**config.mk**
```make
export PLATFORM = asap7
export DESIGN_NAME = imem_program_loader
export DESIGN_NICKNAME = d
export VERILOG_FILES = /design/src/rtl/imem_program_loader_pkg.sv /design/src/rtl/imem_program_loader_instr_encoder.sv /design/src/rtl/imem_program_loader.sv
export SDC_FILE = /design/constraint.sdc
export NUM_CORES = 1
export LEC_CHECK = 0
export BUFFER_PORTS_ARGS = -buffer_cell BUFx3_ASAP7_75t_R
export CAP_MARGIN = 20
export CORE_ASPECT_RATIO = 1.2
export CORE_MARGIN = 1
export CORE_UTILIZATION = 30
export CORNER = WC
export DETAILED_ROUTE_END_ITERATION = 6
export GPL_TIMING_DRIVEN = 1
export PLACE_DENSITY = 0.52
export SYNTH_ARGS = -nofsm -noshare
export SYNTH_HDL_FRONTEND = slang
export SYNTH_SLANG_ARGS = --single-unit
```
**constraint.sdc**
```tcl
# times in ps, capacitances in fF
create_clock -name clk -period 410 [get_ports clk]
set_input_delay 0 -clock clk [delete_from_list [all_inputs] [get_ports clk]]
set_output_delay 0 -clock clk [all_outputs]
set_load 5 [all_outputs]
```
**src/rtl/imem_program_loader_pkg.sv**
```systemverilog
// Shared definitions for the instruction-memory loader and the core's decoder:
// opcode map, host op_sel codes, terminator word and loader FSM states.
package imem_program_loader_pkg;

    localparam logic [5:0] OPC_ADD = 6'b000001;
    localparam logic [5:0] OPC_LW  = 6'b000010;
    localparam logic [5:0] OPC_SW  = 6'b000100;

    localparam logic [1:0] OPSEL_ADD     = 2'd0;
    localparam logic [1:0] OPSEL_LW      = 2'd1;
    localparam logic [1:0] OPSEL_SW      = 2'd2;
    localparam logic [1:0] OPSEL_ILLEGAL = 2'd3;

    // Opcode 0 decodes as a no-op, so an all-zero word ends the program.
    localparam logic [31:0] TERMINATOR_WORD = 32'h0000_0000;

    typedef enum logic [1:0] {
        ST_IDLE = 2'd0,
        ST_LOAD = 2'd1,
        ST_SEAL = 2'd2,
        ST_DONE = 2'd3
    } state_e;

endpackage

```
**src/rtl/imem_program_loader_instr_encoder.sv**
```systemverilog
// Combinational encoder: decoded instruction fields to a 32-bit instruction word.
// An illegal op_sel yields an all-zero word; the loader never writes it.
module imem_program_loader_instr_encoder
    import imem_program_loader_pkg::*;
(
    input  logic [1:0]  op_sel,
    input  logic [4:0]  rs,
    input  logic [4:0]  rt,
    input  logic [4:0]  rd,
    input  logic [15:0] imm,
    output logic [31:0] word
);

    always_comb begin
        word = '0;
        case (op_sel)
            OPSEL_ADD: word = {OPC_ADD, rs, rt, rd, 5'b0, 6'b0};
            OPSEL_LW:  word = {OPC_LW, rs, rt, imm};
            OPSEL_SW:  word = {OPC_SW, rs, rt, imm};
            default:   word = '0;
        endcase
    end

endmodule

```
**src/rtl/imem_program_loader.sv**
```systemverilog
// Loads encoded instructions sequentially into instruction memory, appends a
// terminator on request and pulses cpu_start once the program is sealed.
module imem_program_loader
    import imem_program_loader_pkg::*;
#(
    parameter int ADDR_W    = 6,
    parameter int DEPTH     = 64,
    parameter int BASE_ADDR = 0
) (
    input  logic              clk,
    input  logic              rst_n,
    input  logic              in_valid,
    output logic              in_ready,
    input  logic [1:0]        op_sel,
    input  logic [4:0]        rs,
    input  logic [4:0]        rt,
    input  logic [4:0]        rd,
    input  logic [15:0]       imm,
    input  logic              finish,
    input  logic              restart,
    output logic              imem_we,
    output logic [ADDR_W-1:0] imem_addr,
    output logic [31:0]       imem_wdata,
    output logic [ADDR_W:0]   count,
    output logic              full,
    output logic              err_illegal,
    output logic              cpu_start
);

    localparam int CNT_W = ADDR_W + 1;
    // Last slot is always held back for the terminator.
    localparam logic [CNT_W-1:0] RSV_LIMIT = CNT_W'(DEPTH - 1);
    localparam logic [CNT_W-1:0] FULL_CNT  = CNT_W'(DEPTH);

    state_e              state_q, state_d;
    logic [CNT_W-1:0]    count_q, count_d;
    logic                err_q, err_d;
    logic                we_q, we_d;
    logic [ADDR_W-1:0]   addr_q, addr_d;
    logic [31:0]         wdata_q, wdata_d;
    logic                start_q, start_d;
    logic                ready_q, ready_d;
    logic                term_q, term_d;
    logic [31:0]         enc_word;
    logic                accept;
    logic [ADDR_W-1:0]   next_addr;

    imem_program_loader_instr_encoder u_enc (
        .op_sel (op_sel),
        .rs     (rs),
        .rt     (rt),
        .rd     (rd),
        .imm    (imm),
        .word   (enc_word)
    );

    assign accept    = in_valid && ready_q;
    assign next_addr = ADDR_W'(BASE_ADDR) + count_q[ADDR_W-1:0];

    always_comb begin
        state_d = state_q;
        count_d = count_q;
        err_d   = err_q;
        we_d    = 1'b0;
        addr_d  = addr_q;
        wdata_d = wdata_q;
        start_d = 1'b0;
        term_d  = term_q;

        case (state_q)
            ST_IDLE, ST_LOAD: begin
                if (accept) begin
                    if (op_sel == OPSEL_ILLEGAL) begin
                        err_d = 1'b1;
                    end else begin
                        we_d    = 1'b1;
                        addr_d  = next_addr;
                        wdata_d = enc_word;
                        count_d = count_q + 1'b1;
                    end
                    state_d = ST_LOAD;
                end
                if (finish) begin
                    state_d = ST_SEAL;
                end
            end
            ST_SEAL: begin
                // First SEAL cycle writes the terminator, second releases the core.
                if (!term_q) begin
                    we_d    = 1'b1;
                    addr_d  = next_addr;
                    wdata_d = TERMINATOR_WORD;
                    count_d = count_q + 1'b1;
                    term_d  = 1'b1;
                end else begin
                    start_d = 1'b1;
                    term_d  = 1'b0;
                    state_d = ST_DONE;
                end
            end
            ST_DONE: begin
                if (restart) begin
                    state_d = ST_IDLE;
                    count_d = '0;
                    err_d   = 1'b0;
                end
            end
            default: state_d = ST_IDLE;
        endcase

        ready_d = ((state_d == ST_IDLE) || (state_d == ST_LOAD)) && (count_d < RSV_LIMIT);
    end

    always_ff @(posedge clk or negedge rst_n) begin
        if (!rst_n) begin
            state_q <= ST_IDLE;
            count_q <= '0;
            err_q   <= 1'b0;
            we_q    <= 1'b0;
            addr_q  <= ADDR_W'(BASE_ADDR);
            wdata_q <= '0;
            start_q <= 1'b0;
            ready_q <= 1'b0;
            term_q  <= 1'b0;
        end else begin
            state_q <= state_d;
            count_q <= count_d;
            err_q   <= err_d;
            we_q    <= we_d;
            addr_q  <= addr_d;
            wdata_q <= wdata_d;
            start_q <= start_d;
            ready_q <= ready_d;
            term_q  <= term_d;
        end
    end

    assign in_ready    = ready_q;
    assign imem_we     = we_q;
    assign imem_addr   = addr_q;
    assign imem_wdata  = wdata_q;
    assign count       = count_q;
    assign full        = (count_q == FULL_CNT);
    assign err_illegal = err_q;
    assign cpu_start   = start_q;

endmodule
```
# Yosys cells after proc, flatten, opt, wreduce, memory -nomap -nowiden
# Index checks and enable logic that the tools add are counted.
# word_totals
regBits	52
out_inout_bits	50
# op_classes
addsub	1
n_lt_le_gt_ge	1
n_eq_ne	13
muxes	29
reduce_logical	11
# ops
operator	n
$mux 32	3
$pmux 29 s3	1
$pmux 32 s2	1
$mux 7	4
$pmux 7 s3	1
$mux 6	3
$pmux 6 s2	1
$ne 2x2->1 const B	5
$eq 2x2->1 const B	4
$mux 1	8
$mux 2	4
$reduce_and 4->1	2
$add 7x1->7 const B	1
$eq 7x7->1 const B	1
$lt 7x6->1 const B	1
$eq 2x1->1 const B	3
$logic_not 2->1	3
$pmux 2 s3	1
$pmux 1 s2	2
$reduce_bool 2->1	2
$logic_and 1x1->1	2
$reduce_or 2->1	1
$logic_or 1x1->1	1

# Logic depth before layout (Yosys ltp)
# Gate-level depths: netlist of the first run.
# logic_depth
word_depth	7
depth_mapped	8
ltp_nobuf	6

# Hierarchy
# From an unflattened synthesis of the first run, not the netlist that was laid out.
# hier_totals
cells_unflattened	308
hier_area_um2	41.830
# by_module_without_submodules
mod	instances	cells_per_inst	area_each_um2	seq_area_each_um2
imem_program_loader	1	259	36.435	19.712
imem_program_loader_instr_encoder	1	49	5.395	0.000

# Worst setup path after synthesis of the first run
# Ideal clock, no wire load.
# synth_path
kind	flip-flop to flip-flop
startpoint	register state_q[1]
endpoint	register ready_q, in the netlist in_ready
setup_time_ps	11.9
arrival_ps	392.0
slack_ps	6.1
stages_incl_launch_ff	8
n_path_buf	1
synth_period_minus_slack_ps	403.9
cell_sequence	DFFASRHQNx1 -> BUFx6f -> AO21x1 -> AOI21x1 -> AOI21x1 -> OA22x2 -> OR5x1 -> OA21x2
# synth_via
elab_chain_cells	6
word_cells_on_any_way	16
# synth_rtl
item	line	text
start, declared	imem_program_loader.sv:35	state_e state_q, state_d;
start signal, assigned	imem_program_loader.sv:126	state_q <= state_d;
branches (longest 5 deep; another with $lt 7x6->1)	n/a	
$logic_and 1x1->1 *	imem_program_loader.sv:111	ready_d = ((state_d == ST_IDLE) || (state_d == ST_LOAD)) && (count_d < RSV_LIMIT);
net ready_d	imem_program_loader.sv:42	logic ready_q, ready_d;
end signal, assigned	imem_program_loader.sv:133	ready_q <= ready_d;
end, declared	imem_program_loader.sv:42	
# Mark *: on every way through the listed nets, which the timed path passes.
# A chain may end at the register's enable or synchronous reset.

# Worst setup path in the final report of the first run
# Same ends and word-level chain as after synthesis.

==> results.json, run 1 <==
{
  "core_area_um2": 118,
  "dp_cells": 469,
  "antenna_cells": 0,
  "reg2reg_slack_ps": 6,
  "pin_count": 88,
  "clk_pin_slew_ps": 39,
  "rsz0062_at_grt": "yes",
  "rows": 44,
  "numCtsBuffers": 5,
  "ff2ff_path_depth": 7,
  "drive_gt1_frac": 0.525,
  "synth_top_cell_by_area": "DFFASRHQNx1",
  "initial_utilization": 0.305,
  "worstPathRequired_ps": 491,
  "place_ws_ps": 7.54,
  "synth_cells": 258,
  "cts_tree": "built",
  "clk_latency_ps": 84,
  "fill_cells": 651,
  "first_iter_violations": 72,
  "fp.dieH_um": 14.0,
  "r2r-end": "in_ready",
  "clock_skew_ps": 5.36,
  "grt_max_degree": 50,
  "synth_most_common_cell": "INVx1",
  "port_buffers": 84,
  "drt-vias-per-instance": 5.53,
  "ys.flop_type": "DFFASRHQNx1",
  "ys_ff_latch": 49,
  "cts_root_buffer": "BUFx4",
  "regArea_um2": 18.6,
  "syn_area_um2": 36.0,
  "finalCritPeriodShare": 0.984,
  "crit_arrival_ps": 485,
  "dp_hpwl_um": 629,
  "crit_chain": "INVx2, OR4x1, BUFx6f, AND3x1, AO21x1, OR5x1, OA21x2",
  "cp-end-kind": "register",
  "hold_path_class": "input pin to register",
  "report.final.slew_viol_count": 0,
  "relSlewSlack": 0.645,
  "grt_pass1_wl_um": 1430,
  "yosys-top-cells-area": "DFFASRHQNx1 (52%), OA21x2 (7.9%), INVx1 (6.9%)",
  "drcViolationCount": 0,
  "fin_nets": 525,
  "crit_type": "register to register",
  "synth_warnings": 1,
  "min_path_cells": 4,
  "wl_per_cell_um": 1.53,
  "instances_no_fill": 576,
  "maxCapViolCount": 0,
  "fmax_mhz": 2480,
  "firstDrtPassIters": 3,
  "min_from": "op_sel[1]",
  "clkSinkCount": 49,
  "startpoint_type": "register",
  "die_w_um": 12.0,
  "clockBufferDepth": 2,
  "grtUsageTotal": 0.0646,
  "cp_slowest_cell": "DFFASRHQNx1",
  "finalHoldViolations": 0,
  "wl_um": 879,
  "avgSynthCellArea_um2": 0.140,
  "syn2layout_area_growth_pct": 54.4,
  "min_to": "err_illegal",
  "synth_cell_types": 29,
  "die_area_um2": 168,
  "setup_slack_ps": 6.44,
  "vias": 3184,
  "reg2reg_from": "state_q[1]",
  "leakage_nw": 653,
  "p_per_area_mw_per_mm2": 10700,
  "finalSetupViolCount": 0,
  "status": "completed",
  "ant_nets": 0,
  "worst_pin_slew_ps": 114,
  "max_stage_delay_ps": 113,
  "grt_overflow": 0,
  "synth-async-reset-ratio": 1.00,
  "ys_seq_area_frac": 0.516,
  "multiInputGateArea_um2": 12.6,
  "grt_pass1_vias": 3203,
  "synth_top_area_frac": 0.516,
  "min_period_ps": 404,
  "htreeDepth": 2,
  "globalplace.congestion": 0.545,
  "cp_max_fo": 8,
  "vdd_drop_max_mv": 2.45,
  "synthTopCellsByCount": "INVx1 (57), DFFASRHQNx1 (49), BUFx2 (28), OA21x2 (28), OAI21x1 (16)"
}
-- flip-flops by register name (all words and copies together) (netlist names) --
| signal | flops |
|---|---|
| cpu_start | 1 |
| count | 7 |
| imem_wdata | 29 |
| imem_we | 1 |
| state_q | 2 |
| err_illegal | 1 |
| imem_addr | 6 |
| term_q | 1 |
| in_ready | 1 |
-- how the worst max path moves through the flow --
| stage | start | to | cells after the start |
|---|---|---|---|
| after floorplan | state_q[1] | in_ready | 7 |
| after global placement | state_q[1] | in_ready | 7 |
| after detailed placement | state_q[1] | in_ready | 7 |
| after CTS | state_q[1] | in_ready | 7 |
| after global routing | state_q[1] | in_ready | 7 |
| final | state_q[1] | in_ready | 7 |
-- cells by family after synthesis --
logic type / after synthesis / synth area share
simple gates: 34 / 0.0870
flops: 49 / 0.516
buf+inv: 88 / 0.134
other cells: 2 / 0.00243
compound gates: 85 / 0.261
-- cell type report --
| type | count | area share |
|---|---|---|
| sequential | 49 | 0.334 |
| timing repair buffer | 201 | 0.290 |
| multi-input combinational | 120 | 0.227 |
| inverter | 58 | 0.0464 |
| tap | 88 | 0.0462 |
| tie | 52 | 0.0409 |
| clock buffer | 7 | 0.0136 |
| clock inverter | 1 | 0.00131 |
-- worst max-delay path, delay by kind of cell (launching register included) --
kind | cells | cell delay (ps)
DFF | 1 | 113
buffers and inverters | 2 | 59
AOI/OAI and AO/OA | 2 | 74
and+or+nand+nor | 3 | 155
-- repair_timing --
item / in CTS / in global routing
hold buffers: 92 / 4
endpoints found under the setup margin: 0 / 2
hold endpoints to repair: 84 / 3
setup buffers: 0 / 2
-- cells in the final DEF (no fill, tap or decap), drive strengths merged, types with 4 or more instances in the layout --
| cell | netlist | final |
|---|---|---|
| AND2 | 8 | 8 |
| AO22 | 4 | 4 |
| TIEHI | 1 | 49 |
| OR3 | 5 | 5 |
| NOR2 | 4 | 4 |
| BUF | 30 | 208 |
| OAI21 | 16 | 16 |
| AND3 | 6 | 6 |
| INV | 58 | 59 |
| OA21 | 28 | 29 |
| AO32 | 14 | 14 |
| AO21 | 14 | 14 |
| DFFASRHQN | 49 | 49 |
-- layer usage --
layer | wire length [µm] | track usage | vias up
M7 | 0 | 0 | -
M6 | 0 | 0 | 0
M5 | 51 | 0.0306 | 0
M4 | 56 | 0.0189 | 60
M3 | 448 | 0.138 | 153
M2 | 323 | 0.128 | 1727
M1 | - | - | 1244
-- where the power goes --
part | internal, mW | leakage [nW] | total [mW] | switching (mW)
logic | 0.165 | 538 | 0.355 | 0.189
registers | 0.152 | 101 | 0.177 | 0.0246
clock network | 0.0264 | 13.6 | 0.0609 | 0.0345
-- per-stage QoR --
step | hold WS (ps) | cell area (µm²) | utilization | power, mW | TNS [ps]
2_1_floorplan | -28.2 | 38.2 | - | 0.419 | 0
5_1_grt | 3.82 | 55.6 | 0.471 | 0.616 | -3.33
4_1_cts | 0.322 | 55.0 | 0.466 | 0.594 | 0
3_5_place_dp | 32.9 | 47.4 | 0.401 | 0.510 | 0
3_3_place_gp | 32.7 | 47.4 | 0.401 | 0.510 | 0
6_report | 7.71 | 55.6 | 0.471 | 0.593 | 0
Power figures use the tool's default switching activity.
==> run 2, diff against run 1 <==
--- a/config.mk
+++ b/config.mk
@@ -13,6 +13,7 @@
 export CORNER = WC
 export DETAILED_ROUTE_END_ITERATION = 6
 export GPL_TIMING_DRIVEN = 1
+export HOLD_SLACK_MARGIN = 15.0
 export PLACE_DENSITY = 0.52
 export SYNTH_ARGS = -nofsm -noshare
 export SYNTH_HDL_FRONTEND = slang
==> run 2 against run 1 <==
  * Critical path depth did not move
  * Die area did not move
  * Fmax barely moved
  * Wire length rose by 1.1%
  * Setup slack improved by 0.22 ps
  * First-iteration DRC count fell by 36%
  * Count of clock-buffer cells in the layout did not move
  * Clock skew barely moved
  * Sequential cell count did not move
  * Sequential share of layout area fell by 0.67 points
  * Via count rose by 1.8%
  * Critical endpoint unchanged
  * Largest power group unchanged
==> results.json, run 2 (synthesis gave the netlist of run 1 again) <==
{
  "status": "completed",
  "die_area_um2": 168,
  "vias": 3242,
  "worst_pin_slew_ps": 114,
  "min_path_cells": 5,
  "largest_reg_flops": 29,
  "wl_m3_um": 462,
  "htreeDepth": 2,
  "relSlewSlack": 0.643,
  "pin_count": 88,
  "finalHoldViolations": 0,
  "drcViolationCount": 0,
  "crit_chain": "INVx2, OR4x1, BUFx6f, AND3x1, AO21x1, OR5x1, OA21x2",
  "finalCritPeriodShare": 0.984,
  "cts_root_buffer": "BUFx4",
  "top_layer_used": "M5",
  "rows": 44,
  "wl_per_cell_um": 1.50,
  "crit_type": "register to register",
  "vdd_drop_max_mv": 2.45,
  "grt_pass1_vias": 3258,
  "multiInputGateArea_um2": 12.5,
  "critPathBufInv": 2,
  "hold_slack_ps": 21.0,
  "wl_um": 889,
  "route.m4.wl_um": 57,
  "numCtsBuffers": 5,
  "clockBufferDepth": 2,
  "ff2ff_path_depth": 7,
  "grt_overflow": 0,
  "maxCapViolCount": 0,
  "core_area_um2": 118,
  "clk_latency_ps": 83,
  "regArea_um2": 18.6,
  "wl_m2_um": 316,
  "ant_nets": 0,
  "placed_area_um2": 47.4,
  "crit_arrival_ps": 485,
  "place_ws_ps": 7.54,
  "syn2layout_area_growth_pct": 57.5,
  "setup_slack_ps": 6.66,
  "instances_no_fill": 592,
  "min_period_ps": 403,
  "worstPathRequired_ps": 491,
  "p_per_area_mw_per_mm2": 10500,
  "clk_pin_slew_ps": 40,
  "cpLargestDelayFamily": "simple AND/OR/NAND/NOR gates",
  "min_to": "imem_wdata[19]",
  "antenna_cells": 0,
  "rsz0062_at_grt": "yes",
  "drive_gt1_frac": 0.540,
  "grt_pass1_wl_um": 1440,
  "reg2reg_slack_ps": 7,
  "fin_area_um2": 56.7,
  "fin_nets": 541,
  "port_buffers": 84,
  "die_w_um": 12.0,
  "fin_util": 0.481,
  "globalplace.congestion": 0.545,
  "fill_cells": 639,
  "grtUsageTotal": 0.0651,
  "first_iter_violations": 46,
  "leakage_nw": 667,
  "max_stage_delay_ps": 114,
  "final_common_cell": "BUFx2",
  "dp_hpwl_um": 629,
  "fin_tns_setup_ps": 0,
  "hold_path_class": "input pin to register",
  "fp.dieH_um": 14.0,
  "clkSinkCount": 49,
  "firstDrtPassIters": 3,
  "cp_slowest_cell": "DFFASRHQNx1",
  "finalPower_mw": 0.595,
  "min_from": "rt[3]",
  "reg2reg_from": "state_q[1]",
  "grt_max_degree": 50,
  "cp-end-kind": "register",
  "final_cell_mix": "BUFx2 (131), BUFx3 (85), INVx1 (55)",
  "initial_utilization": 0.305,
  "clock_skew_ps": 5.35,
  "dp_cells": 469,
  "cp_max_fo": 8,
  "cts_tree": "built",
  "fmax_mhz": 2480,
  "r2r-end": "in_ready",
  "drt-vias-per-instance": 5.48,
  "report.final.slew_viol_count": 0,
  "finalSetupViolCount": 0,
  "startpoint_type": "register"
}
## run 2: cell count changes in the layout (fill, tap and decap cells not counted), sizes merged
cell	before	now
OA21	29	28
BUF	208	225
## run 2: tightest hold or removal path: stages
cell    delay (ps)
BUFx2           23
BUFx2           26
BUFx3           24
BUFx2           26
OA21x2          34
## run 2: area by class of cell
class / count / area share
Inverter: 58 / 0.0455
Multi-Input combinational cell: 119 / 0.221
Tie cell: 52 / 0.0401
Tap cell: 88 / 0.0452
Timing Repair Buffer: 218 / 0.306
Sequential cell: 49 / 0.327
Clock buffer: 7 / 0.0134
Clock inverter: 1 / 0.00129
## run 2: what timing repair did
action	in CTS	in global routing
setup endpoints to repair	0	1
setup buffers	0	2
hold buffers	101	12
hold endpoints to repair	89	12
## run 2: per-layer routing
| metal | GRT usage | vias to the layer above |
|---|---|---|
| M2 | 0.129 | 1740 |
| M3 | 0.138 | 172 |
| M7 | 0 | - |
| M5 | 0.0306 | 0 |
| M1 | - | 1274 |
| M4 | 0.0189 | 56 |
| M6 | 0 | 0 |
## run 2: how the worst max path moves through the flow
stage	slack (ps)	from	end	depth (start not counted)
floorplan	6	state_q[1]	in_ready	7
finish	7	state_q[1]	in_ready	7
detailed placement	8	state_q[1]	in_ready	7
CTS	3	state_q[1]	in_ready	7
global route	-3	state_q[1]	in_ready	7
global placement	9	state_q[1]	in_ready	7
## run 2: where the power goes
group	switching, mW	leakage (nW)	internal, mW
clock network	0.0346	13.6	0.0264
registers	0.0245	101	0.152
logic	0.189	552	0.167
==> run 3, diff against run 2 <==
--- a/config.mk
+++ b/config.mk
@@ -8,13 +8,15 @@
 export BUFFER_PORTS_ARGS = -buffer_cell BUFx3_ASAP7_75t_R
 export CAP_MARGIN = 20
 export CORE_ASPECT_RATIO = 1.2
-export CORE_MARGIN = 1
+export CORE_MARGIN = 1.5
 export CORE_UTILIZATION = 30
 export CORNER = WC
 export DETAILED_ROUTE_END_ITERATION = 6
 export GPL_TIMING_DRIVEN = 1
 export HOLD_SLACK_MARGIN = 15.0
-export PLACE_DENSITY = 0.52
+export PLACE_DENSITY = 0.51
 export SYNTH_ARGS = -nofsm -noshare
 export SYNTH_HDL_FRONTEND = slang
+export SYNTH_HIERARCHICAL = 1
+export SYNTH_MINIMUM_KEEP_SIZE = 0
 export SYNTH_SLANG_ARGS = --single-unit
==> run 3 against run 2 <==
  * Combinational power up 17%
  * Count of clock-buffer cells in the layout is the same
  * Sequential power increased by 9.6%
==> results.json, run 3 <==
{
  "synthSimpleGateAreaFrac": 0.211,
  "firstDrtPassIters": 3,
  "numCtsBuffers": 5,
  "worstPathRequired_ps": 469,
  "cts_tree": "built",
  "wl_m3_um": 503,
  "clk_latency_ps": 85,
  "synth_most_common_cell": "INVx1",
  "final_cell_mix": "BUFx2 (101), BUFx3 (90), INVx1 (53)",
  "fin_util": 0.449,
  "drcViolationCount": 0,
  "cts_root_buffer": "BUFx4",
  "report.final.slew_viol_count": 0,
  "crit_arrival_ps": 463,
  "syn2layout_area_growth_pct": 46.5,
  "first_iter_violations": 93,
  "route.m4.wl_um": 72,
  "synth_cells": 308,
  "wl_m2_um": 427,
  "synth_cell_types": 33,
  "status": "completed",
  "min_period_ps": 404,
  "vias": 3508,
  "antenna_cells": 0,
  "leakage_nw": 696,
  "ys.flop_type": "DFFASRHQNx1",
  "cp-end-kind": "register",
  "die_w_um": 13.8,
  "grt_max_degree": 50,
  "htreeDepth": 2,
  "crit_type": "register to register",
  "ys_ff_latch": 52,
  "rows": 47,
  "port_buffers": 87,
  "drt-vias-per-instance": 5.56,
  "drive_gt1_frac": 0.486,
  "die_area_um2": 220,
  "clock_skew_ps": 5.41,
  "synth-compound-area-share": 0.190,
  "finalCritPeriodShare": 0.985,
  "finalSetupViolCount": 0,
  "maxCapViolCount": 0,
  "worst_pin_slew_ps": 183,
  "vdd_drop_max_mv": 4.70,
  "syn_area_um2": 41.8,
  "hold_slack_ps": 18.5,
  "finalPower_mw": 0.677,
  "wl_um": 1050,
  "grt_pass1_vias": 3359,
  "dp_cells": 535,
  "synth_top_cell_by_area": "DFFASRHQNx1",
  "grt_pass1_wl_um": 1670,
  "wl_per_cell_um": 1.67,
  "p_per_area_mw_per_mm2": 11000,
  "synthAdderAreaFrac": 0,
  "final_common_cell": "BUFx2",
  "synthTopCellsByCount": "INVx1 (53), DFFASRHQNx1 (52), AO21x1 (47)",
  "startpoint_type": "register",
  "grtUsageTotal": 0.0586,
  "core_area_um2": 136,
  "hold_path_class": "input pin to register",
  "synth_top_area_frac": 0.471,
  "rsz0062_at_grt": "yes",
  "instances_no_fill": 631,
  "synth-async-reset-ratio": 1.00,
  "yosys-top-cells-area": "DFFASRHQNx1 (47%), AO21x1 (9.8%), AND3x1 (7.1%)",
  "fill_cells": 769,
  "finalHoldViolations": 0,
  "largest_reg_flops": 32,
  "relSlewSlack": 0.429,
  "synth_comb_area_leader": "simple AND/OR/NAND/NOR gates",
  "synthXorXnorAreaFrac": 0.00418,
  "initial_utilization": 0.307,
  "clockBufferDepth": 2,
  "cp_max_fo": 5,
  "grt_overflow": 0,
  "ant_nets": 0,
  "avgSynthCellArea_um2": 0.136,
  "pin_count": 88,
  "ys_seq_area_frac": 0.471,
  "top_layer_used": "M5",
  "globalplace.congestion": 0.510,
  "clkSinkCount": 52,
  "fin_nets": 575,
  "clk_pin_slew_ps": 41,
  "dp_hpwl_um": 734,
  "fp.dieH_um": 15.9,
  "synth_warnings": 33,
  "fmax_mhz": 2480
}
[run 3: cell types whose count changed in the layout (fill, tap and decap cells not counted), moves of 11 or more]
cell,change
AND2x2,+12
AND2x4,+11
AND3x1,+28
AO21x1,+32
AO32x1,-12
BUFx2,-30
OA21x2,-17
OAI21x1,-12
[run 3: final cells by class]
| cell class | instances | area (µm²) | share of cell area |
|---|---|---|---|
| tie cells | 55 | 2.41 | 0.0393 |
| clock buffers | 7 | 0.860 | 0.0140 |
| repair buffers | 195 | 15.9 | 0.260 |
| flip-flops and latches | 52 | 19.7 | 0.322 |
| multi-input cells | 171 | 17.0 | 0.277 |
| inverters | 57 | 2.68 | 0.0438 |
| well taps | 94 | 2.74 | 0.0447 |
[run 3: where the power goes]
group          internal [mW]  switching [mW]
Sequential             0.175          0.0189
Combinational          0.189           0.227
Clock                 0.0302          0.0358
Total                  0.394           0.282
[run 3: kinds of logic (layout without fill, tap and decap cells)]
group / count (synthesis) / after routing
flops: 52 / 52
simple gates: 91 / 91
compound gates: 79 / 79
buf+inv: 83 / 259
other cells: 2 / 55
xor+xnor: 1 / 1
[run 3: worst paths after layout]
kind                               from             end  slack [ps]  cells past startpoint
setup / recovery             state_q[0]        in_ready           6                      6
hold / removal                   imm[7]   imem_wdata[7]          18                      5
setup reg to reg             state_q[0]        in_ready           6                      6
hold reg to reg            imem_addr[2]    imem_addr[2]          85                      1
max in group asynchronous         rst_n  imem_wdata[26]         326                      6
min in group asynchronous         rst_n  imem_wdata[11]          20                      6
[run 3: repair_timing]
| action | in CTS | in global routing |
|---|---|---|
| hold endpoints to repair | 84 | 12 |
| hold buffers | 76 | 12 |
| setup endpoints to repair | 0 | 2 |
| setup buffers | 0 | 1 |
[run 3: critical path: stages, from the launching register on]
cell	delay [ps]
DFFASRHQNx1	120
NAND2x1	23
OA211x2	58
AO21x2	49
AO32x1	51
OA211x2	55
AOI211x1	23
[run 3: metal layers]
metal,track usage,vias to the layer above
M1,-,1389
M2,0.130,1909
M3,0.118,160
M4,0.0195,50
M5,0.0174,0
M6,0,0
M7,0,-
[run 3: through the flow]
stage                     TNS (ps)  worst slack, ps  area (µm²)
after global routing         -2.15            -2.15        61.3
after global placement           0             11.8        53.7
final                            0             6.05        61.3
after CTS                        0             3.87        60.2
after floorplan              -26.9            -26.9        44.2
after detailed placement         0             5.71        53.7
